===== src/rtl/pwm_deadtime.sv =====
// Complementary PWM driver: compares an external period counter against a
// double-buffered duty value and drives a high/low switch pair with dead time.
module pwm_deadtime #(
    parameter int unsigned W    = 8,
    parameter int unsigned DT_W = 4
) (
    input  logic            clk,
    input  logic            clr,
    input  logic [W-1:0]    cnt_q,
    input  logic            cnt_rco,
    input  logic            en,
    input  logic [W-1:0]    duty_d,
    input  logic            duty_wr,
    input  logic [DT_W-1:0] dt_d,
    output logic            pwm_h,
    output logic            pwm_l,
    output logic [W-1:0]    duty_act,
    output logic            pending,
    output logic            upd
);

    typedef enum logic [2:0] {
        OFF,
        ON_L,
        DT_RISE,
        ON_H,
        DT_FALL
    } state_t;

    state_t          state_q, state_d;
    logic [DT_W-1:0] dt_cnt_q, dt_cnt_d;
    logic [W-1:0]    shadow_q, shadow_d;
    logic [W-1:0]    duty_act_q, duty_act_d;
    logic            pending_q, pending_d;
    logic            upd_q, upd_d;

    logic            pwm_ref;
    logic            dt_zero;
    logic [DT_W-1:0] dt_load;

    assign pwm_ref = (cnt_q < duty_act_q);
    assign dt_zero = (dt_d == '0);
    assign dt_load = dt_d - DT_W'(1);

    // The shadow value held before this edge is what gets applied at RCO;
    // a simultaneous write lands in the shadow and stays pending.
    always_comb begin
        shadow_d   = shadow_q;
        duty_act_d = duty_act_q;
        pending_d  = pending_q;
        upd_d      = 1'b0;
        if (cnt_rco && pending_q) begin
            duty_act_d = shadow_q;
            upd_d      = 1'b1;
            pending_d  = 1'b0;
        end
        if (duty_wr) begin
            shadow_d  = duty_d;
            pending_d = 1'b1;
        end
    end

    always_comb begin
        state_d  = state_q;
        dt_cnt_d = dt_cnt_q;
        if (!en) begin
            state_d = OFF;
        end else begin
            case (state_q)
                OFF, ON_L: begin
                    if (pwm_ref) begin
                        if (dt_zero) begin
                            state_d = ON_H;
                        end else begin
                            state_d  = DT_RISE;
                            dt_cnt_d = dt_load;
                        end
                    end else begin
                        state_d = ON_L;
                    end
                end
                DT_RISE: begin
                    if (!pwm_ref) begin
                        state_d = ON_L;
                    end else if (dt_cnt_q == '0) begin
                        state_d = ON_H;
                    end else begin
                        dt_cnt_d = dt_cnt_q - DT_W'(1);
                    end
                end
                ON_H: begin
                    if (!pwm_ref) begin
                        if (dt_zero) begin
                            state_d = ON_L;
                        end else begin
                            state_d  = DT_FALL;
                            dt_cnt_d = dt_load;
                        end
                    end
                end
                DT_FALL: begin
                    if (pwm_ref) begin
                        state_d = ON_H;
                    end else if (dt_cnt_q == '0) begin
                        state_d = ON_L;
                    end else begin
                        dt_cnt_d = dt_cnt_q - DT_W'(1);
                    end
                end
                default: state_d = OFF;
            endcase
        end
    end

    always_ff @(posedge clk) begin
        if (clr) begin
            state_q    <= OFF;
            dt_cnt_q   <= '0;
            shadow_q   <= '0;
            duty_act_q <= '0;
            pending_q  <= 1'b0;
            upd_q      <= 1'b0;
        end else begin
            state_q    <= state_d;
            dt_cnt_q   <= dt_cnt_d;
            shadow_q   <= shadow_d;
            duty_act_q <= duty_act_d;
            pending_q  <= pending_d;
            upd_q      <= upd_d;
        end
    end

    assign pwm_h    = (state_q == ON_H);
    assign pwm_l    = (state_q == ON_L);
    assign duty_act = duty_act_q;
    assign pending  = pending_q;
    assign upd      = upd_q;

endmodule


===== config.mk =====
export PLATFORM = asap7
export DESIGN_NAME = pwm_deadtime
export DESIGN_NICKNAME = d
export VERILOG_FILES = /design/src/rtl/pwm_deadtime.sv
export SDC_FILE = /design/constraint.sdc
export NUM_CORES = 1
export LEC_CHECK = 0
export ABC_AREA = 1
export BUFFER_PORTS_ARGS = -buffer_cell BUFx2_ASAP7_75t_R
export CAP_MARGIN = 0
export CORE_AREA = 1 1 7.7 7.9
export CORNER = TC
export CTS_BUF_LIST = BUFx16f_ASAP7_75t_R
export CTS_CLUSTER_DIAMETER = 15
export DETAILED_ROUTE_END_ITERATION = 8
export DIE_AREA = 0 0 8.7 8.9
export PLACE_DENSITY = 0.85
export REMOVE_ABC_BUFFERS = 1
export SLEW_MARGIN = 20
export SYNTH_ARGS = -nofsm -noshare
export SYNTH_HDL_FRONTEND = slang
export SYNTH_SLANG_ARGS = --single-unit

===== constraint.sdc =====
# times in ps, capacitances in fF
create_clock -name clk -period 570 [get_ports clk]
set_input_delay 85.5 -clock clk [delete_from_list [all_inputs] [get_ports clk]]
set_output_delay 85.5 -clock clk [all_outputs]
set_load 2 [all_outputs]

==> results of run 1 <==
[cells in the final DEF, fill, tap and decap left out, drive strengths merged, types with 13 or more instances in the layout]
cell and n:
AOI21 13, BUF 39, DFFHQN 25, INV 41, NAND2 35, NOR2 23
OA21 17, OAI21 15
[flip-flops by register name (all words and copies together) (netlist names)]
signal,flops
dt_cnt_q,4
shadow_q,8
upd,1
pending,1
state_q,3
duty_act,8
[metrics by stage]
step           std cells  worst slack, ps  total power [mW]  hold WS (ps)  utilization (%)
2_1_floorplan        213            261.8            0.1024         73.32                -
3_5_place_dp         299            232.5            0.1114         75.43            65.37
5_1_grt              303            229.2            0.1706         67.54            67.64
3_3_place_gp         299            237.0            0.1109         75.43            65.37
4_1_cts              303            242.6            0.1670         66.91            67.64
6_report             303            241.1            0.1658         67.67            67.64
[cells by family after synthesis]
group / synth area share (%)
AO/OA/AOI/OAI: 25.35
flip-flops: 27.86
AND/OR/NAND/NOR: 28.69
XOR/XNOR: 7.521
buffers and inverters: 10.58
[how the worst min path moves through the flow]
| stage | start | end | slack, ps | cells past startpoint |
|---|---|---|---|---|
| final | clr | dt_cnt_q[0] | 68 | 2 |
| after global routing | clr | dt_cnt_q[0] | 68 | 2 |
| after CTS | clr | dt_cnt_q[0] | 67 | 2 |
| after detailed placement | shadow_q[7] | duty_act[7] | 75 | 2 |
| after global placement | shadow_q[1] | duty_act[1] | 75 | 2 |
| after floorplan | dt_cnt_q[0] | dt_cnt_q[0] | 73 | 3 |
[final cells by class]
cell class / count / area (µm²)
multi-input combinational: 148 / 16.11
sequential: 25 / 7.290
fill: 250 / 14.51
tap: 50 / 1.458
clock buffer: 3 / 0.9623
clock inverter: 1 / 0.05832
timing repair buffer: 36 / 2.624
inverter: 40 / 1.823
[metal layers]
| metal | global-route usage, % | up-vias |
|---|---|---|
| M1 | - | 753 |
| M2 | 14.33 | 903 |
| M3 | 14.29 | 71 |
| M4 | 2.167 | 24 |
| M5 | 3.175 | 0 |
| M6 | 0 | 0 |
| M7 | 0 | - |
[worst register-to-register path, delay by kind of cell, from the launching register on]
family,cells,stage delay (ps)
AO/OA/AOI/OAI,3,74
buffers and inverters,1,22
flip-flops,1,92
AND/OR/NAND/NOR,5,129
[power by group through the flow]
stage | registers (mW) | clock network (mW) | logic [mW]
5_1_grt | 0.0620 | 0.0578 | 0.0508
2_1_floorplan | 0.0626 | 0 | 0.0398
3_5_place_dp | 0.0631 | 0 | 0.0483
4_1_cts | 0.0619 | 0.0565 | 0.0486
3_3_place_gp | 0.0631 | 0 | 0.0479
6_report | 0.0618 | 0.0556 | 0.0484
==> metrics.csv, run 1 <==
metric,value,unit
CTS tree,built,
ANT cells,0,
VDD IR max,0.001687,V
critical path class,reg2reg,
DR WL M4,32,µm
grt ovf,0,
Area contributors post-synth,"DFFHQNx1 (28%), NAND2x1 (11%), OAI21x1 (6.7%)",
CP Cell Sequence,INVx3 -> NAND3x1 -> NAND2x2 -> AOI21x1 -> NAND2x1 -> AOI21x1 -> OAI21x1 -> AND2x2 -> NOR2x2,
Reg power frac,37.3,%
"slowest stage delay, CP",92,ps
M2 WL,158,µm
Final Critical Period,328.9,ps
die width,8.700,µm
static leakage,24.79,nW
predominant post-synthesis flop cell,DFFHQNx1,
post-synthesis cell count,223,
fin crit share,57.71,%
yosys warns,1,
final setup fails,0,
reg2reg start,state_q[1],
register area share after synthesis,27.86,%
"most used cell, CP",AOI21x1,
vias per std cell,5.779,
CTS resizes,0,
cell depth of the worst flop-to-flop path,9,
"Slowest-stage cell, CP",DFFHQNx1,
CP max FO,8,
Pre-antenna DRT Iters,4,
reg2reg end,dt_cnt_q[3],
Worst Max-Slew Pin Slew,152.9,ps
DIE AREA,77.43,µm²
most frequent cell after synthesis,INVx1,
Net Sw Power,0.04961,mW
CP endpoint kind,register,
Worst-path clk slew,11,ps
FF-to-FF setup slack,241,ps
Die Y,8.900,µm
global-route usage over all layers,6.994,%
startpoint class of the critical path,register,
Hold Buf Count CTS,0,
gp weighted congestion,0.5292,
CTS buffer count,3,
"CP delay by family, top",simple AND/OR/NAND/NOR gates,
htree depth,1,
area share of the largest cell type after synthesis,27.86,%
leading area contributor after synthesis,DFFHQNx1,
Internal Pwr Total,0.1162,mW
Mapped Avg Cell Area,0.1174,µm²
clock power share,33.5,%
detailed-route wire length,413,µm
Logic pwr share,29.2,%
Yosys reg bits,25,
IO Pins,37,
critical path capture point,dt_cnt_q[3],
share of layout cells above drive strength 1,35.57,%
DR WL/cell,1.363,µm
highest metal used,M5,
CTS Sinks,25,
WP depth,9,
Mapped Area,26.17,µm²
global-route wire length before repair,705,µm
TNS Setup,0,ps
clk root buf,BUFx16f,
fmax,3.040,GHz
RSZ-0062 raised after global routing,no,
Post-CTS Setup Bufs,0,
Critical path origin,state_q[1],
vias in the first global route,1759,
Iter 0 DRT Violations,29,
CTS Buffer Depth,2,
"Slew Viols, Final",0,
fin area,30.33,µm²
DP Area,29.31,µm²
Antenna Nets Post-Route,0,
core area,44.83,µm²
total number of vias,1751,
Final nets,279,
pin count of the biggest net entering global routing,21,
Critical Path AT,353,ps
Max Cap Viol,0,
Placement Rows,25,
"Req. time, crit path",594,ps
Worst slew margin,52.21,%
worst skew pair latency,38,ps
most frequent cells after synthesis,"INVx1 (37), NAND2x1 (33), DFFHQNx1 (25)",
Clock Skew,2.601,ps
status,"complete, no violations",
Initial Utilization,58.37,%
Final Hold Fails,0,
min-delay worst type,in2reg,
PortBufs,36,
Power Dens Cells,5468,mW/mm²
"FFs w/ async S/R, synth",0,%
DRC viols,0,
Buf/Inv on CP,1,
Detailed Place HPWL,330.7,µm
Synth cell types,25,
area delta synth->final,15.88,%
switching part of the total,29.91,%
M3 routed WL,196,µm
No activity file was read; power rests on OpenSTA's default activity.
==> run 2: changes to the inputs <==
--- a/config.mk
+++ b/config.mk
@@ -8,13 +8,13 @@
 export ABC_AREA = 1
 export BUFFER_PORTS_ARGS = -buffer_cell BUFx2_ASAP7_75t_R
 export CAP_MARGIN = 0
-export CORE_AREA = 1 1 7.7 7.9
+export CORE_AREA = 1 1 8.3 8.5
 export CORNER = TC
 export CTS_BUF_LIST = BUFx16f_ASAP7_75t_R
 export CTS_CLUSTER_DIAMETER = 15
 export DETAILED_ROUTE_END_ITERATION = 8
-export DIE_AREA = 0 0 8.7 8.9
-export PLACE_DENSITY = 0.85
+export DIE_AREA = 0 0 9.3 9.5
+export PLACE_DENSITY = 0.76
 export REMOVE_ABC_BUFFERS = 1
 export SLEW_MARGIN = 20
 export SYNTH_ARGS = -nofsm -noshare
==> constraint.sdc (replaced) <==
# times in ps, capacitances in fF
create_clock -name clk -period 280 [get_ports clk]
set_input_delay 42 -clock clk [delete_from_list [all_inputs] [get_ports clk]]
set_output_delay 42 -clock clk [all_outputs]
set_load 2 [all_outputs]
==> metrics.csv, run 2 (synthesized netlist as in run 1, its figures left out) <==
metric,value,unit
"CP delay by family, top",simple AND/OR/NAND/NOR gates,
global-route wire length before repair,752,µm
Clock Skew,1.929,ps
final setup fails,0,
cell depth of the worst flop-to-flop path,9,
"Slowest-stage cell, CP",DFFHQNx1,
Final Critical Period,272.0,ps
Power Dens Cells,10630,mW/mm²
ANT cells,0,
Antenna Nets Post-Route,0,
M3 routed WL,203,µm
area delta synth->final,26.30,%
VDD IR max,0.003613,V
Placement Rows,27,
most frequent cells in the layout,"INVx1 (38), BUFx2 (36), NAND2x1 (33)",
CTS tree,built,
Iter 0 DRT Violations,27,
detailed-route wire length,426,µm
Pre-antenna DRT Iters,2,
critical path class,reg2reg,
DRC viols,0,
IO Pins,37,
final core area utilization,62.66,%
die width,9.300,µm
worst skew pair latency,37,ps
fin area,33.05,µm²
CP Cell Sequence,BUFx6f -> NAND3x2 -> AND2x4 -> BUFx6f -> OAI21x1 -> NAND2x1 -> XNOR2x2 -> OAI21x1 -> NOR2x2,
htree depth,1,
status,"complete, no violations",
CTS buffer count,3,
CP max FO,4,
CTS Sinks,25,
Worst slew margin,56.93,%
grt ovf,0,
CTS Buffer Depth,2,
Final nets,304,
FF-to-FF setup slack,8,ps
CP endpoint kind,register,
vias in the first global route,1869,
M2 WL,174,µm
fmax,3.677,GHz
min-delay worst type,in2reg,
WP depth,9,
fin crit share,97.14,%
Detailed Place HPWL,355.3,µm
PortBufs,36,
pin count of the biggest net entering global routing,21,
Max Cap Viol,0,
DR WL/cell,1.283,µm
gp weighted congestion,0.5504,
hold slack final,25.45,ps
Critical path origin,state_q[1],
vias per std cell,5.627,
clk root buf,BUFx16f,
static leakage,30.12,nW
Hold Buf Count CTS,0,
total number of vias,1868,
Critical Path AT,305,ps
"Req. time, crit path",313,ps
startpoint class of the critical path,register,
"most common cell after layout, fill and taps aside",INVx1,
RSZ-0062 raised after global routing,yes,
DR WL M4,25,µm
Buf/Inv on CP,2,
core area,52.75,µm²
total power,0.3514,mW
global-route usage over all layers,6.419,%
share of layout cells above drive strength 1,43.17,%
Die Y,9.500,µm
DIE AREA,88.35,µm²
DP Area,31.46,µm²
"slowest stage delay, CP",65,ps
reg2reg end,dt_cnt_q[2],
Worst-path clk slew,11,ps
Initial Utilization,49.61,%
Worst Max-Slew Pin Slew,137.8,ps
Final Hold Fails,0,
critical path capture point,dt_cnt_q[2],
reg2reg start,state_q[1],
"Slew Viols, Final",0,
==> run 2: cell types whose count changed in the layout (fill, tap and decap cells not counted), moves of 3 or more <==
| cell | delta |
|---|---|
| BUFx3 | +22 |
| DFFHQNx1 | -5 |
| BUFx6f | +3 |
| DFFHQNx2 | +5 |
==> run 2: metal layers <==
layer | vias to the layer above | GRT usage (%) | share of wire, %
M4 | 19 | 1.654 | 5.9
M1 | 803 | - | -
M5 | 0 | 2.746 | 5.6
M6 | 0 | 0 | 0
M3 | 66 | 13.01 | 48
M2 | 980 | 13.73 | 41
M7 | - | 0 | 0
==> run 2: through the flow <==
stage                     worst slack [ps]  TNS (ps)  std cells
after floorplan                     -28.25    -101.5        213
after global placement              -6.255    -20.42        325
after detailed placement            -8.544    -29.28        325
after CTS                            1.934         0        330
after global routing               -0.7907    -1.187        332
final                                8.019         0        332
==> run 2: layout make-up <==
cell class | instances | area [µm²]
Clock buffer | 3 | 0.9623
Clock inverter | 1 | 0.04374
Fill cell | 305 | 19.70
Inverter | 40 | 1.823
Multi-Input combinational cell | 148 | 16.30
Sequential cell | 25 | 7.363
Tap cell | 54 | 1.575
Timing Repair Buffer | 61 | 4.986
==> run 2: worst min path at each step <==
| stage | end | slack (ps) | start | cells after the start |
|---|---|---|---|---|
| after global placement | dt_cnt_q[0] | 64 | clr | 2 |
| after CTS | dt_cnt_q[0] | 24 | clr | 2 |
| after floorplan | dt_cnt_q[0] | 37 | clr | 1 |
| after detailed placement | dt_cnt_q[0] | 65 | clr | 2 |
| after global routing | dt_cnt_q[0] | 26 | clr | 2 |
| final | dt_cnt_q[0] | 25 | clr | 2 |
==> run 2: where the power goes <==
part | switching, mW | total (mW) | internal, mW
clock | 0.0387 | 0.114 | 0.0750
sequential | 0.00743 | 0.125 | 0.117
combinational | 0.0584 | 0.113 | 0.0547
==> run 2: timing repair <==
| action | in CTS | in global routing |
|---|---|---|
| setup endpoints to repair | 3 | 5 |
| setup buffers | 1 | 2 |
| pin swaps | 1 | 9 |
| gates resized for setup | 1 | 6 |
| endpoints found under the hold margin | 0 | 0 |
==> run 3: changes to the inputs <==
--- a/config.mk
+++ b/config.mk
@@ -8,13 +8,13 @@
 export ABC_AREA = 1
 export BUFFER_PORTS_ARGS = -buffer_cell BUFx2_ASAP7_75t_R
 export CAP_MARGIN = 0
-export CORE_AREA = 1 1 8.3 8.5
+export CORE_AREA = 1 1 8.2 8.4
 export CORNER = TC
-export CTS_BUF_LIST = BUFx16f_ASAP7_75t_R
+export CTS_BUF_LIST = BUFx2_ASAP7_75t_R
 export CTS_CLUSTER_DIAMETER = 15
 export DETAILED_ROUTE_END_ITERATION = 8
-export DIE_AREA = 0 0 9.3 9.5
-export PLACE_DENSITY = 0.76
+export DIE_AREA = 0 0 9.2 9.4
+export PLACE_DENSITY = 0.78
 export REMOVE_ABC_BUFFERS = 1
 export SLEW_MARGIN = 20
 export SYNTH_ARGS = -nofsm -noshare
==> metrics.csv, run 3 (synthesized netlist as in run 1, its figures left out) <==
metric,value,unit
Die Y,9.400,µm
htree depth,1,
status,"finished, violations left",
pin count of the biggest net entering global routing,21,
worst skew pair latency,54,ps
die width,9.200,µm
IO Pins,37,
highest metal used,M5,
Antenna Nets Post-Route,0,
reg2reg end,state_q[2],
worst hold start,duty_d[0],
fmax,3.556,GHz
failing checks,negative setup slack,
PortBufs,36,
reg2reg start,duty_act[7],
"Req. time, crit path",321,ps
pre-CTS setup slack,-10.45,ps
DIE AREA,86.48,µm²
vias per std cell,5.602,
CTS tree,built,
Final Hold Fails,0,
"CP delay by family, top",flip-flops,
critical path class,reg2reg,
gp weighted congestion,0.5649,
M3 routed WL,228,µm
Worst slew margin,57.40,%
"Slew Viols, Final",0,
TNS Setup,-2.018,ps
global-route wire length before repair,764,µm
FILL cells,288,
global-route usage over all layers,6.613,%
Worst-path clk slew,50,ps
final core area utilization,65.52,%
Critical Path AT,323,ps
Initial Utilization,50.36,%
min-delay worst type,in2reg,
area delta synth->final,30.08,%
cell depth of the worst flop-to-flop path,9,
DR WL/cell,1.261,µm
detailed-route wire length,444,µm
grt ovf,0,
Max Cap Viol,0,
most frequent cells in the layout,"BUFx2 (47), INVx1 (36), BUFx3 (35)",
final setup fails,2,
CP endpoint kind,register,
"most common cell after layout, fill and taps aside",BUFx2,
Worst Max-Slew Pin Slew,136.3,ps
Iter 0 DRT Violations,14,
M2 WL,163,µm
CTS Sinks,25,
Logic pwr share,42.1,%
final setup margin,-1.237,ps
share of layout cells above drive strength 1,47.32,%
storage element area,7.319,µm²
Buf/Inv on CP,1,
FF-to-FF setup slack,-1,ps
Clock Skew,6.835,ps
DR WL M4,31,µm
Power Dens Cells,8675,mW/mm²
total power,0.2953,mW
Placement Rows,27,
worst min-delay path endpoint,shadow_q[0],
CTS Buffer Depth,2,
CTS buffer count,3,
clock power share,17.1,%
Detailed Place HPWL,364.5,µm
area occupied by multi-input gates,16.42,µm²
DRC viols,0,
CP Cell Sequence,XNOR2x1 -> NOR2x2 -> NAND2x2 -> OAI21x1 -> BUFx3 -> OAI21x1 -> AOI21x1 -> NOR2x1 -> NOR2x1,
"slowest stage delay, CP",84,ps
Net Sw Power,0.1051,mW
ANT cells,0,
total number of vias,1972,
CP max FO,5,
switching part of the total,35.59,%
vias in the first global route,1932,
Pre-antenna DRT Iters,3,
"Slowest-stage cell, CP",DFFHQNx2,
static leakage,30.96,nW
Internal Pwr Total,0.1902,mW
VDD IR max,0.002084,V
core area,51.96,µm²
worst hold path cell count,2,
clk root buf,BUFx2,
RSZ-0062 raised after global routing,yes,
Reg power frac,40.8,%
startpoint class of the critical path,register,
fin crit share,100.4,%
Final nets,324,
Final Critical Period,281.2,ps
## run 3: changes by cell type in the layout (fill, tap and decap cells not counted), sizes merged
cell / before / now
BUF: 64 / 84
## run 3: area by class of cell
type                       instances  area share (%)
clock buffer                       3          0.6424
clock inverter                     1          0.3426
inverter                          40           5.396
multi-input combinational        148           48.22
sequential                        25           21.50
tap                               54           4.625
timing repair buffer              81           19.27
## run 3: layer usage
| layer | up-vias | global-route usage (%) |
|---|---|---|
| M7 | - | 0 |
| M6 | 0 | 0 |
| M5 | 0 | 2.489 |
| M4 | 23 | 2.143 |
| M3 | 69 | 13.85 |
| M2 | 1038 | 13.55 |
| M1 | 842 | - |
## run 3: how the worst max path moves through the flow
stage	slack (ps)	cells past startpoint	startpoint	end
3_5_place_dp	-10	9	duty_act[7]	dt_cnt_q[2]
3_3_place_gp	-5	9	duty_act[7]	dt_cnt_q[3]
5_1_grt	-12	10	duty_act[5]	dt_cnt_q[3]
6_report	-1	9	duty_act[7]	state_q[2]
2_1_floorplan	-28	9	state_q[1]	dt_cnt_q[1]
4_1_cts	-4	10	duty_act[5]	dt_cnt_q[3]
## run 3: worst reg2reg max path, stage by stage (launching register included)
cell      delay [ps]
DFFHQNx2          84
XNOR2x1           33
NOR2x2            17
NAND2x2           12
OAI21x1           26
BUFx3             32
OAI21x1           15
AOI21x1           21
NOR2x1            17
NOR2x1            12
## run 3: power by group through the flow
stage / clock network [mW] / logic (mW) / registers (mW)
6_report: 0.0504 / 0.124 / 0.121
3_3_place_gp: 0 / 0.113 / 0.126
4_1_cts: 0.0512 / 0.119 / 0.120
3_5_place_dp: 0 / 0.114 / 0.126
5_1_grt: 0.0537 / 0.130 / 0.121
2_1_floorplan: 0 / 0.0809 / 0.127
## run 3: repair_timing
item	in CTS	in global routing
endpoints found under the hold margin	1	7
setup endpoints to repair	6	7
hold buffers	1	7
resized for setup	2	7
setup buffers	6	3
pin swaps	13	17
## run 3: stage by stage
step / hold WS (ps) / cell area [µm²] / instances
2_1_floorplan: 36.71 / 25.22 / 213
5_1_grt: 1.028 / 34.04 / 352
4_1_cts: 0.6494 / 32.89 / 342
3_5_place_dp: 63.50 / 31.93 / 331
3_3_place_gp: 63.48 / 31.93 / 331
6_report: 3.395 / 34.04 / 352
